==> config.mk <==
export PLATFORM = ihp-sg13g2
export DESIGN_NAME = fre_meas_ctrl
export DESIGN_NICKNAME = d
export VERILOG_FILES = /design/src/rtl/fre_pkg.sv /design/src/rtl/bin2bcd_seq.sv /design/src/rtl/fre_meas_ctrl.sv
export SDC_FILE = /design/constraint.sdc
export NUM_CORES = 1
export LEC_CHECK = 0
export BUFFER_PORTS_ARGS = -buffer_cell sg13g2_buf_2
export CAP_MARGIN = 20
export CORE_MARGIN = 20
export CORE_UTILIZATION = 65
export CTS_CLUSTER_DIAMETER = 60
export DETAILED_ROUTE_END_ITERATION = 6
export PLACE_DENSITY = 0.9
export SLEW_MARGIN = 20
export SYNTH_ARGS = -nofsm -noshare
export SYNTH_HDL_FRONTEND = slang
export SYNTH_SLANG_ARGS = --single-unit
==> constraint.sdc <==
create_clock -name clk -period 3.2 [get_ports clk]
set_input_delay 0.96 -clock clk [delete_from_list [all_inputs] [get_ports clk]]
set_output_delay 0.96 -clock clk [all_outputs]
set_load 0.005 [all_outputs]
==> src/rtl/fre_pkg.sv <==
// Shared types and constants for the fre_meas_ctrl frequency measurement slice.
package fre_pkg;

    typedef enum logic [2:0] {
        IDLE,
        GATE,
        CAPTURE,
        CONVERT,
        UPDATE
    } state_t;

    typedef logic [3:0] bcd_t;

    localparam int   MAX_DISP  = 9999;
    localparam bcd_t OVF_DIGIT = 4'd9;

    // One double-dabble correction: digits of 5 or more become >= 8 before the shift.
    function automatic bcd_t add3(input bcd_t d);
        return (d >= 4'd5) ? bcd_t'(d + 4'd3) : d;
    endfunction

endpackage

==> src/rtl/bin2bcd_seq.sv <==
// Sequential double-dabble converter: start loads the binary value, BIN_W steps later
// done is high for one cycle while bcd carries the finished four-digit result.
module bin2bcd_seq #(
    parameter int BIN_W = 14
) (
    input  logic             clk,
    input  logic             rstn,
    input  logic             start,
    input  logic [BIN_W-1:0] bin,
    output logic             done,
    output logic [15:0]      bcd
);
    import fre_pkg::*;

    localparam int CNT_BITS = $clog2(BIN_W + 1);

    logic [BIN_W-1:0]    shreg;
    logic [15:0]         acc;
    logic [15:0]         adj;
    logic [CNT_BITS-1:0] step;
    logic                active;

    // bcd is the result of the step in progress, so on the last step it is the final value.
    always_comb begin
        adj  = {add3(acc[15:12]), add3(acc[11:8]), add3(acc[7:4]), add3(acc[3:0])};
        bcd  = {adj[14:0], shreg[BIN_W-1]};
        done = active && (step == CNT_BITS'(BIN_W - 1));
    end

    always_ff @(posedge clk or negedge rstn) begin
        if (!rstn) begin
            shreg  <= '0;
            acc    <= '0;
            step   <= '0;
            active <= 1'b0;
        end else if (start) begin
            shreg  <= bin;
            acc    <= '0;
            step   <= '0;
            active <= 1'b1;
        end else if (active) begin
            acc   <= bcd;
            shreg <= {shreg[BIN_W-2:0], 1'b0};
            step  <= step + 1'b1;
            if (done) begin
                active <= 1'b0;
            end
        end
    end

endmodule

==> src/rtl/fre_meas_ctrl.sv <==
// Frequency meter controller: gate window, synchronised edge count, BCD publish.
// Define FRE_GATE_SEL_EN to add gate_sel (1/10 window, count scaled by 10).
module fre_meas_ctrl #(
    parameter int GATE_CYCLES = 50_000_000,
    parameter int CNT_W       = 14,
    parameter int MAX_DISP    = fre_pkg::MAX_DISP
) (
    input  logic       clk,
    input  logic       rstn,
    input  logic       en,
    input  logic       wave_msb,
`ifdef FRE_GATE_SEL_EN
    input  logic       gate_sel,
`endif
    output logic [3:0] fre_thou,
    output logic [3:0] fre_hund,
    output logic [3:0] fre_ten,
    output logic [3:0] fre_one,
    output logic       meas_valid,
    output logic       busy,
    output logic       overflow
);
    import fre_pkg::*;

    localparam int                GATE_W    = $clog2(GATE_CYCLES);
    localparam int                CAP_W     = CNT_W + 4;
    localparam logic [GATE_W-1:0] GATE_LAST = GATE_W'(GATE_CYCLES - 1);
    localparam logic [CNT_W-1:0]  CNT_SAT   = '1;
    localparam logic [CAP_W-1:0]  DISP_LIM  = CAP_W'(MAX_DISP);

    state_t            state, next_state;
    logic              sync1, sync2, prev, edge_hit;
    logic [GATE_W-1:0] gate_cnt, gate_lim;
    logic [CNT_W-1:0]  edge_cnt, conv_bin;
    logic [CAP_W-1:0]  cap_val;
    logic              cap_ovf, ovf, conv_start, conv_done, gate_entry;
    logic [15:0]       conv_bcd;

    // NOTE: non-blocking assignments make the three flops shift together on one edge.
    always_ff @(posedge clk or negedge rstn) begin
        if (!rstn) begin
            sync1 <= 1'b0;
            sync2 <= 1'b0;
            prev  <= 1'b0;
        end else begin
            sync1 <= wave_msb;
            sync2 <= sync1;
            prev  <= sync2;
        end
    end

    assign edge_hit   = sync2 & ~prev;
    assign gate_entry = (state != GATE) && (next_state == GATE);

`ifdef FRE_GATE_SEL_EN
    localparam logic [GATE_W-1:0] GATE_LAST_SHORT = GATE_W'(GATE_CYCLES / 10 - 1);
    logic sel_q;

    always_ff @(posedge clk or negedge rstn) begin
        if (!rstn) begin
            sel_q <= 1'b0;
        end else if (gate_entry) begin
            sel_q <= gate_sel;
        end
    end

    assign gate_lim = sel_q ? GATE_LAST_SHORT : GATE_LAST;
    assign cap_val  = sel_q ? (CAP_W'(edge_cnt) << 3) + (CAP_W'(edge_cnt) << 1)
                            : CAP_W'(edge_cnt);
`else
    assign gate_lim = GATE_LAST;
    assign cap_val  = CAP_W'(edge_cnt);
`endif

    assign cap_ovf    = cap_val > DISP_LIM;
    assign conv_start = (state == CAPTURE);
    assign conv_bin   = cap_ovf ? '0 : cap_val[CNT_W-1:0];
    assign busy       = (state != IDLE);

    always_ff @(posedge clk or negedge rstn) begin
        if (!rstn) begin
            state <= IDLE;
        end else begin
            state <= next_state;
        end
    end

    // NOTE: next_state gets its default first, so no path through the case infers a latch.
    always_comb begin
        next_state = state;
        unique case (state)
            IDLE:    if (en) next_state = GATE;
            GATE:    if (!en) next_state = IDLE;
                     else if (gate_cnt == gate_lim) next_state = CAPTURE;
            CAPTURE: next_state = CONVERT;
            CONVERT: if (conv_done) next_state = UPDATE;
            UPDATE:  next_state = en ? GATE : IDLE;
            default: next_state = IDLE;
        endcase
    end

    always_ff @(posedge clk or negedge rstn) begin
        if (!rstn) begin
            gate_cnt <= '0;
            edge_cnt <= '0;
            ovf      <= 1'b0;
        end else begin
            if (gate_entry) begin
                gate_cnt <= '0;
                edge_cnt <= '0;
            end else if (state == GATE) begin
                gate_cnt <= gate_cnt + 1'b1;
                if (edge_hit && (edge_cnt != CNT_SAT)) begin
                    edge_cnt <= edge_cnt + 1'b1;
                end
            end
            if (state == CAPTURE) begin
                ovf <= cap_ovf;
            end
        end
    end

    bin2bcd_seq #(
        .BIN_W (CNT_W)
    ) u_bin2bcd (
        .clk   (clk),
        .rstn  (rstn),
        .start (conv_start),
        .bin   (conv_bin),
        .done  (conv_done),
        .bcd   (conv_bcd)
    );

    // Digits and meas_valid register on the edge into UPDATE, so both are seen together there.
    always_ff @(posedge clk or negedge rstn) begin
        if (!rstn) begin
            {fre_thou, fre_hund, fre_ten, fre_one} <= '0;
            overflow   <= 1'b0;
            meas_valid <= 1'b0;
        end else begin
            meas_valid <= 1'b0;
            if ((state == CONVERT) && conv_done) begin
                meas_valid <= 1'b1;
                overflow   <= ovf;
                if (ovf) begin
                    {fre_thou, fre_hund, fre_ten, fre_one} <= {4{OVF_DIGIT}};
                end else begin
                    {fre_thou, fre_hund, fre_ten, fre_one} <= conv_bcd;
                end
            end
        end
    end

endmodule

==> flow_summary.yaml, run 1 <==
final_layout:
  fin_cells: 617
  final_area_sq_um: 9760
  nFillCells: 574
  fin_util: 0.729
  layout.nets: 610
  area_growth_pct: 6.58
  diodes: 0
  drive_gt1_frac: 0.0778
synth:
  synth_cells: 562
  yosysTopAreaCellShare: 0.529
  yosys_warnings: 1
  ys_ff_latch: 99
  ys.flop_type: "dfrbpq_1"
  netlist_area_sq_um: 9160
  post-synth-top-area-cell: "dfrbpq_1"
  synth_fp_nets: 566
  syn_avg_cell_area_sq_um: 16.3
  synth_area_leaders: "dfrbpq_1 53%, nor2_1 6.1%, o21ai_1 5.1%"
  seq_area_frac_synth: 0.529
  netlist-cell-type-count: 34
power_and_ir_drop:
  p_sw_frac: 0.142
  combPwrFrac: 0.017
  p_clk_frac: 0.286
  power.density_nw_per_um2: 248
  p_leak_uw: 0.283
  pwr-share-seq: 0.697
  internal-power_uw: 2070
  peakVddDrop_mv: 6.34
  switching_power_uw: 342
clocking:
  cts_root_buffer: "buf_4"
  cts_resized: 0
  ctsHoldBuffers: 0
  post-cts-setup-buffer-count: 0
  clk_pin_slew_ns: 0.04
  cts.sinks: 99
  clk_latency_ns: 0.34
  cts_max_level: 4
  cts_max_path_buffers: 2
  cts_tree: "built"
  cts_buffers: 17
global_route:
  gr-usage-all-layers: 0.0780
  grt_pass1_vias: 3916
  gr-total-overflow: 0
  grt_antenna_before_repair: 0
  grt_max_degree: 17
  grt_pass1_wl_mm: 23.6
place:
  dp_hpwl_mm: 10.7
  place_area_sq_um: 9300
  gp_congestion: 0.505
  dp.cells: 587
  io_buffer_count: 22
  dp_slack_ns: 1.08
worst_setup_path:
  reg2reg_setup_slack_ns: 1.53
  path_buf_inv: 3
  path_cells: "buf_2, nor2b_1, nor2b_1, buf_1, buf_1, nor2_1, mux2_1"
  r2r_end: "fre_hund[0]$_DFFE_PN0P_"
  path_depth: 7
  arrival_ns: 2.01
  worstSetupPathType: "in2reg"
  cp-end-kind: "flip-flop"
  reg2reg_depth: 9
  crit_path_start: "en"
  critPathCapture: "gate_cnt[23]$_DFFE_PN0P_"
  cp.required_ns: 3.42
  startpoint_type: "input pin"
  worst_path_max_delay_cell: "nor2b_1"
  crit_family: "simple AND/OR/NAND/NOR gates"
  slowest_delay_ns: 0.28
  reg2reg_from: "state[0]$_DFF_PN0_"
  cp_max_fo: 7
route:
  routed_via_density: 6.45
  num_vias: 3977
  routedWlPerCell_um: 22.9
  dr.pass1.iters: 4
  finalWirelength_mm: 14.2
  drcViolationCount: 0
  ant_nets: 0
  drtIter0Drc: 234
floorplan:
  initial_core_util: 0.684
  row_count: 30
  die_h_um: 159
  num_io_pins: 23
  tapCellCount: 0
  dieArea_sq_um: 25200
  coreArea_sq_um: 13400
  chipWidth_um: 159
min_path:
  min_path_type: "reg2reg"
sta:
  fin_crit_ns: 1.79
  rsz0062_at_grt: "no"
  fin_setup_tns_ns: 0
  layout_setup_ws_ns: 1.41
  hold_viol: 0
  clock_skew_ns: 0.00440
  max_slew_margin: 0.848
  fin_crit_sh: 0.558
  max_freq_mhz: 560
  slew_viol_final: 0
  setup_violations: 0
  drv_fanout: 1
  tightest_slew_ns: 0.380
status:
  outcome: "complete, but fails checks"
  violations: "fanout limit"
flow_run:
  drv_cap: 0
cells in the mapped netlist, types with 3 or more instances:
master / n
mux2_1: 4
a21oi_1: 35
xor2_1: 9
a221oi_1: 5
nand3_1: 16
o21ai_1: 51
a22oi_1: 9
nor2b_1: 7
xnor2_1: 23
or2_1: 7
nor4_2: 3
dfrbpq_1: 99
nor3_2: 3
nor3_1: 22
nand2b_1: 7
nand4_1: 15
nor2_1: 77
buf_8: 3
a21o_1: 7
nand2_1: 48
buf_4: 3
inv_1: 28
nand3b_1: 3
and2_1: 21
buf_1: 31
nor4_1: 10
buf_2: 6
sequential cells by signal (all words and copies together) (netlist names), 2 cells and up:
| signal | flops |
|---|---|
| gate_cnt | 26 |
| fre_one | 4 |
| u_bin2bcd.acc | 16 |
| fre_thou | 4 |
| u_bin2bcd.step | 4 |
| u_bin2bcd.shreg | 14 |
| fre_hund | 4 |
| fre_ten | 4 |
| state | 2 |
| edge_cnt | 14 |
logic make-up (layout without fill, tap and decap cells):
kind of cell | Yosys count | count (layout) | synth area share
simple gates | 248 | 248 | 0.238
mux | 4 | 4 | 0.00792
xor+xnor | 32 | 32 | 0.0507
buf+inv | 72 | 127 | 0.0604
flops | 99 | 99 | 0.529
compound gates | 107 | 107 | 0.113
layout make-up:
class                      count  area [sq um]  share of cell area
sequential                    99          4850               0.497
multi-input combinational    391          3760               0.385
timing repair buffer          68           533              0.0546
clock buffer                  17           392              0.0401
inverter                      29           160              0.0164
clock inverter                13          70.8             0.00725
cells in the final DEF (no fill, tap or decap), drive strengths merged, types with 13 or more instances in the layout:
master / netlist / routed
dfrbpq: 99 / 99
buf: 43 / 85
nor2: 78 / 78
o21ai: 51 / 51
nand2: 48 / 48
inv: 29 / 42
a21oi: 35 / 35
nor3: 25 / 25
xnor2: 23 / 23
and2: 21 / 21
nand3: 16 / 16
nand4: 15 / 15
nor4: 13 / 13
power groups by stage:
stage          Sequential, uW  Combinational (uW)  Clock [uW]
4_1_cts                  1690                41.1         701
6_report                 1690                40.6         691
3_5_place_dp             1700                40.6           0
3_3_place_gp             1700                38.9           0
5_1_grt                  1690                45.2         741
2_1_floorplan            1700                24.4           0
routing by layer:
metal,track usage,wire (um),vias up
Metal4,0.00357,676,0
Metal2,0.213,7990,1785
Metal5,0,0,-
Metal1,-,-,2073
Metal3,0.109,5490,119
through the flow:
step | hold slack [ns] | power [uW]
after floorplan | 0.184 | 1720
after global placement | 0.184 | 1740
after detailed placement | 0.189 | 1740
after CTS | 0.200 | 2430
after global routing | 0.206 | 2470
final | 0.198 | 2420
how the worst min path moves through the flow:
| stage | slack (ns) | cells after the start | start | endpoint |
|---|---|---|---|---|
| 6_report | 0.20 | 0 | sync1$_DFF_PN0_ | sync2$_DFF_PN0_ |
| 5_1_grt | 0.21 | 0 | sync1$_DFF_PN0_ | sync2$_DFF_PN0_ |
| 4_1_cts | 0.20 | 0 | sync1$_DFF_PN0_ | sync2$_DFF_PN0_ |
| 3_5_place_dp | 0.19 | 0 | sync1$_DFF_PN0_ | sync2$_DFF_PN0_ |
| 3_3_place_gp | 0.18 | 0 | sync1$_DFF_PN0_ | sync2$_DFF_PN0_ |
| 2_1_floorplan | 0.18 | 0 | sync1$_DFF_PN0_ | sync2$_DFF_PN0_ |
No activity file was read; power rests on OpenSTA's default activity.
==> run 2, diff against run 1 <==
Settings changed: ABC_AREA set to 1, CORE_UTILIZATION 65 to 60, PLACE_DENSITY 0.9 to 0.85.
Clock period 3.2 ns to 1.7 ns, I/O delays scaled along.
==> run 2 against run 1 <==
  * The flow still finishes with violations (fanout limit)
  * Power increased by 88%
  * Critical path depth increased by 7
  * Via count decreased by 5.7%
==> flow_summary.yaml, run 2 <==
synth:
  syn_avg_cell_area_sq_um: 15.8
  post-synth-top-area-cell: "dfrbpq_1"
  ys_ff_latch: 99
  ys.flop_type: "dfrbpq_1"
  seq_area_frac_synth: 0.583
  yosysTopAreaCellShare: 0.583
  yosysMostFrequentCell: "dfrbpq_1"
  synthTopCellsByCount: "99 x dfrbpq_1, 89 x nand2_1, 78 x inv_1"
  netlist-cell-type-count: 23
  synth_cells: 527
  netlist_area_sq_um: 8320
  synth_area_leaders: "dfrbpq_1 58%, nand2_1 7.8%, nor2_1 5.2%"
  synth_fp_nets: 531
  yosys_warnings: 1
sta:
  drv_fanout: 1
  tightest_slew_ns: 0.256
  fin_setup_tns_ns: 0
  clock_skew_ns: 0.00428
  rsz0062_at_grt: "no"
  fin_crit_sh: 0.868
  fin_crit_ns: 1.48
  max_slew_margin: 0.898
  setup_violations: 0
  slew_viol_final: 0
  max_freq_mhz: 677
  hold_viol: 0
global_route:
  grt_pass1_wl_mm: 22.0
  grt_max_degree: 17
  grt_pass1_vias: 3722
  gr-total-overflow: 0
  grt_antenna_before_repair: 0
  gr-usage-all-layers: 0.0764
clocking:
  cts_tree: "built"
  clk_pin_slew_ns: 0.04
  cts_max_path_buffers: 2
  cts_buffers: 17
  cts_resized: 0
  cts_root_buffer: "buf_4"
  cts.sinks: 99
  clk_latency_ns: 0.34
  cts_max_level: 4
  post-cts-setup-buffer-count: 0
  ctsHoldBuffers: 0
floorplan:
  dieArea_sq_um: 24900
  chipWidth_um: 158
  die_h_um: 158
  coreArea_sq_um: 13300
  tapCellCount: 0
  initial_core_util: 0.626
  row_count: 30
  num_io_pins: 23
place:
  io_buffer_count: 22
  gp_congestion: 0.465
  dp_hpwl_mm: 9.93
  place_area_sq_um: 8730
status:
  violations: "fanout limit"
  outcome: "complete, but fails checks"
final_layout:
  reg_top3: "gate_cnt: 26 flops, u_bin2bcd.acc: 16 flops"
  area_growth_pct: 10.7
  regMostFlops: "gate_cnt"
  diodes: 0
  drive_gt1_frac: 0.0908
  layout_common_cells: "99 x dfrbpq_1, 91 x inv_1, 88 x nand2_1"
  final_common_cell: "dfrbpq_1"
  largest_register_ffs: 26
  final_area_sq_um: 9210
  fin_util: 0.694
  layout.nets: 599
worst_setup_path:
  cp.required_ns: 1.92
  startpoint_type: "flip-flop"
  cp-end-kind: "flip-flop"
  arrival_ns: 1.70
  cp_max_fo: 4
  worstSetupPathType: "reg2reg"
route:
  num_vias: 3751
  finalWirelength_mm: 13.2
  routedWlPerCell_um: 21.8
  drcViolationCount: 0
  dr.pass1.iters: 4
  routed_via_density: 6.19
  drtIter0Drc: 219
  ant_nets: 0
power_and_ir_drop:
  finalPower_uw: 4540
  p_leak_uw: 0.309
  peakVddDrop_mv: 19.2
  power.density_nw_per_um2: 492
min_path:
  min_path_type: "reg2reg"
flow_run:
  drv_cap: 0
==> run 2: cell count changes after synthesis, moves of 12 or more <==
cell | before | now
a21oi_1 | 35 | 11
inv_1 | 28 | 78
buf_1 | 31 | 16
xnor2_1 | 23 | 7
a22oi_1 | 9 | 22
o21ai_1 | 51 | 39
nor2_1 | 77 | 60
nand2_1 | 48 | 89
nor3_1 | 22 | 37
and2_1 | 21 | 2
==> run 2: metal layers <==
metal | vias to the layer above | wire length [um] | share of wire | GRT usage
Metal1 | 1960 | - | - | -
Metal2 | 1685 | 7000 | 0.53 | 0.199
Metal3 | 106 | 5660 | 0.43 | 0.116
Metal4 | 0 | 549 | 0.042 | 0.000934
Metal5 | - | 0 | 0 | 0
==> run 2: power breakdown <==
group / total (uW) / internal (uW) / switching, uW
Combinational: 78.1 / 25.2 / 52.8
Sequential: 3160 / 3140 / 19.3
Clock: 1300 / 733 / 563
Total: 4540 / 3900 / 635
==> run 2: cell families (layout without fill, tap and decap cells) <==
| family | count (synthesis) | in the layout | synth area share |
|---|---|---|---|
| buf+inv | 95 | 174 | 0.0659 |
| flops | 99 | 99 | 0.583 |
| xor+xnor | 7 | 7 | 0.0122 |
| compound gates | 77 | 77 | 0.0917 |
| simple gates | 249 | 249 | 0.247 |
==> run 2: final timing paths <==
kind                       depth (start not counted)                  endpoint  slack (ns)                     from
max                                               14  gate_cnt[22]$_DFFE_PN0P_        0.22  gate_cnt[0]$_DFFE_PN0P_
max reg2reg                                       14  gate_cnt[22]$_DFFE_PN0P_        0.22  gate_cnt[0]$_DFFE_PN0P_
min in group asynchronous                          1   edge_cnt[6]$_DFFE_PN0P_        0.41                     rstn
min reg2reg                                        0           sync2$_DFF_PN0_        0.19          sync1$_DFF_PN0_
min                                                0           sync2$_DFF_PN0_        0.19          sync1$_DFF_PN0_
max in group asynchronous                          3  gate_cnt[24]$_DFFE_PN0P_        0.80                     rstn
==> run 2: final cells by class <==
| class | count | area [sq um] |
|---|---|---|
| flip-flops and latches | 99 | 4850 |
| fillers | 590 | 4070 |
| multi-input cells | 333 | 2940 |
| repair buffers | 65 | 532 |
| inverters | 79 | 432 |
| clock buffers | 17 | 392 |
| clock inverters | 13 | 70.8 |
==> run 2: worst max-delay path: stages, from the launching register on <==
cell and delay [ns]:
dfrbpq_1 0.20, nand2_1 0.11, nor3_2 0.11, nand2_1 0.07, nor2_1 0.08, nand2_1 0.09, nor2b_1 0.09, nor2b_2 0.14
nand2_2 0.08, nor2_1 0.07, nand2_1 0.07, nor2b_1 0.12, nand2_1 0.07, nand2_1 0.04, nor2_1 0.03
==> run 2: metrics by stage <==
step           setup WS [ns]  hold slack (ns)  std cells
2_1_floorplan          0.316            0.184        527
3_3_place_gp           0.237            0.185        576
3_5_place_dp           0.170            0.186        576
4_1_cts                0.147            0.196        606
5_1_grt              0.00334            0.203        606
6_report               0.224            0.195        606
==> run 3, diff against run 2 <==
Settings changed: RECOVER_POWER set to 25.
==> run 3 against run 2 <==
  * The flow still finishes with violations (fanout limit)
  * Flip-flop and latch count unchanged
  * Clock power about the same
  * Combinational power decreased by 3.5%
  * Core utilization decreased by 0.14 points
  * Count of clock-buffer cells in the layout unchanged
  * Critical endpoint is now gate_cnt[25]$_DFFE_PN0P_
  * Global-route usage unchanged
  * Cell count unchanged
  * Hold slack about the same
  * Non-clock buffer count unchanged
  * Worst setup slack got worse by 0.017 ns
  * Die area unchanged
  * Wire length decreased by 0.19%
==> flow_summary.yaml, run 3 (synthesis results as in run 2) <==
power_and_ir_drop:
  p_leak_uw: 0.309
  peakVddDrop_mv: 19.3
  power.density_nw_per_um2: 493
place:
  place_area_sq_um: 8730
  gp_congestion: 0.465
  dp_hpwl_mm: 9.93
  io_buffer_count: 22
clocking:
  clk_latency_ns: 0.34
  cts_buffers: 17
  cts_max_level: 4
  cts.sinks: 99
  post-cts-setup-buffer-count: 0
  cts_root_buffer: "buf_4"
  clk_pin_slew_ns: 0.04
  cts_tree: "built"
  cts_max_path_buffers: 2
worst_setup_path:
  cp-end-kind: "flip-flop"
  critPathCapture: "gate_cnt[25]$_DFFE_PN0P_"
  reg2reg_depth: 9
  reg2reg_from: "state[0]$_DFF_PN0_"
  cp.required_ns: 1.92
  slowest_delay_ns: 0.23
  r2r_end: "gate_cnt[25]$_DFFE_PN0P_"
  cpMostUsedCell: "nor3_2"
  arrival_ns: 1.71
  startpoint_type: "flip-flop"
  path_cells: "inv_2, nor3_2, nand4_1, nor3_2, nand4_1, nor3_2, nand2_1, nand2_1, nor2b_2"
  worst_path_max_delay_cell: "nand4_1"
  cp_max_fo: 4
  crit_path_start: "state[0]$_DFF_PN0_"
  reg2reg_setup_slack_ns: 0.21
  worstSetupPathType: "reg2reg"
status:
  violations: "fanout limit"
  outcome: "complete, but fails checks"
sta:
  drv_fanout: 1
  tightest_slew_ns: 0.256
  rsz0062_at_grt: "no"
  fin_crit_ns: 1.49
  fin_crit_sh: 0.878
  hold_viol: 0
  clock_skew_ns: 0.00456
  max_freq_mhz: 670
  slew_viol_final: 0
  setup_violations: 0
  max_slew_margin: 0.898
  fin_setup_tns_ns: 0
final_layout:
  largest_register_ffs: 26
  reg_top3: "gate_cnt: 26 flops, u_bin2bcd.acc: 16 flops"
  layout.nets: 599
  diodes: 0
  drive_gt1_frac: 0.0792
  final_common_cell: "dfrbpq_1"
  layout_common_cells: "99 x dfrbpq_1, 91 x inv_1, 88 x nand2_1"
  final_area_sq_um: 9190
  regMostFlops: "gate_cnt"
  fin_util: 0.692
  area_growth_pct: 10.5
floorplan:
  row_count: 30
  coreArea_sq_um: 13300
  num_io_pins: 23
  dieArea_sq_um: 24900
  die_h_um: 158
  initial_core_util: 0.626
  tapCellCount: 0
  chipWidth_um: 158
route:
  finalWirelength_mm: 13.2
  routed_via_density: 6.19
  dr.pass1.iters: 5
  num_vias: 3749
  routedWlPerCell_um: 21.8
  drtIter0Drc: 191
  drcViolationCount: 0
  ant_nets: 0
flow_run:
  drv_cap: 0
global_route:
  grt_max_degree: 17
  grt_pass1_vias: 3722
  gr-total-overflow: 0
  gr-usage-all-layers: 0.0764
  grt_pass1_wl_mm: 22.0
  grt_antenna_before_repair: 0
min_path:
  min_path_type: "reg2reg"
[run 3: cell types whose count changed in the layout (fill, tap and decap cells not counted)]
cell / before / now
buf_2: 29 / 23
buf_1: 35 / 42
buf_4: 2 / 1
[run 3: worst min-delay path by stage]
stage | startpoint | endpoint | slack, ns | cells past startpoint
CTS | sync1$_DFF_PN0_ | sync2$_DFF_PN0_ | 0.20 | 0
global route | sync1$_DFF_PN0_ | sync2$_DFF_PN0_ | 0.20 | 0
global placement | sync1$_DFF_PN0_ | sync2$_DFF_PN0_ | 0.19 | 0
floorplan | sync1$_DFF_PN0_ | sync2$_DFF_PN0_ | 0.18 | 0
detailed placement | sync1$_DFF_PN0_ | sync2$_DFF_PN0_ | 0.19 | 0
finish | sync1$_DFF_PN0_ | sync2$_DFF_PN0_ | 0.19 | 0
[run 3: final cells by class]
type | count | area [sq um]
fillers | 594 | 4090
flip-flops and latches | 99 | 4850
multi-input cells | 333 | 2940
inverters | 79 | 432
clock inverters | 13 | 70.8
repair buffers | 65 | 513
clock buffers | 17 | 392
[run 3: what timing repair did]
| item | CTS | global route |
|---|---|---|
| hold buffers | 0 | 0 |
| setup endpoints to repair | 0 | 2 |
| resized for setup | 0 | 3 |
[run 3: power breakdown]
part | switching (uW) | internal [uW]
sequential | 19.2 | 3140
combinational | 52.5 | 22.9
clock | 564 | 733
[run 3: layer usage]
layer	wire, um	GRT usage
Metal2	6970	0.199
Metal3	5660	0.116
Metal4	550	0.000934
Metal5	0	0
[run 3: critical path: cells and delay by family, from the launching register on]
kind,cells,cell delay [ns]
buffers and inverters,1,0.05
flip-flops,1,0.22
AND/OR/NAND/NOR,8,1.10
[run 3: metrics by stage]
step	total power, uW	setup WS (ns)	hold slack (ns)	std cells
floorplan	3220	0.316	0.184	527
global placement	3270	0.237	0.185	576
detailed placement	3270	0.170	0.186	576
CTS	4560	0.147	0.196	606
global route	4650	0.00334	0.203	606
finish	4530	0.207	0.195	606
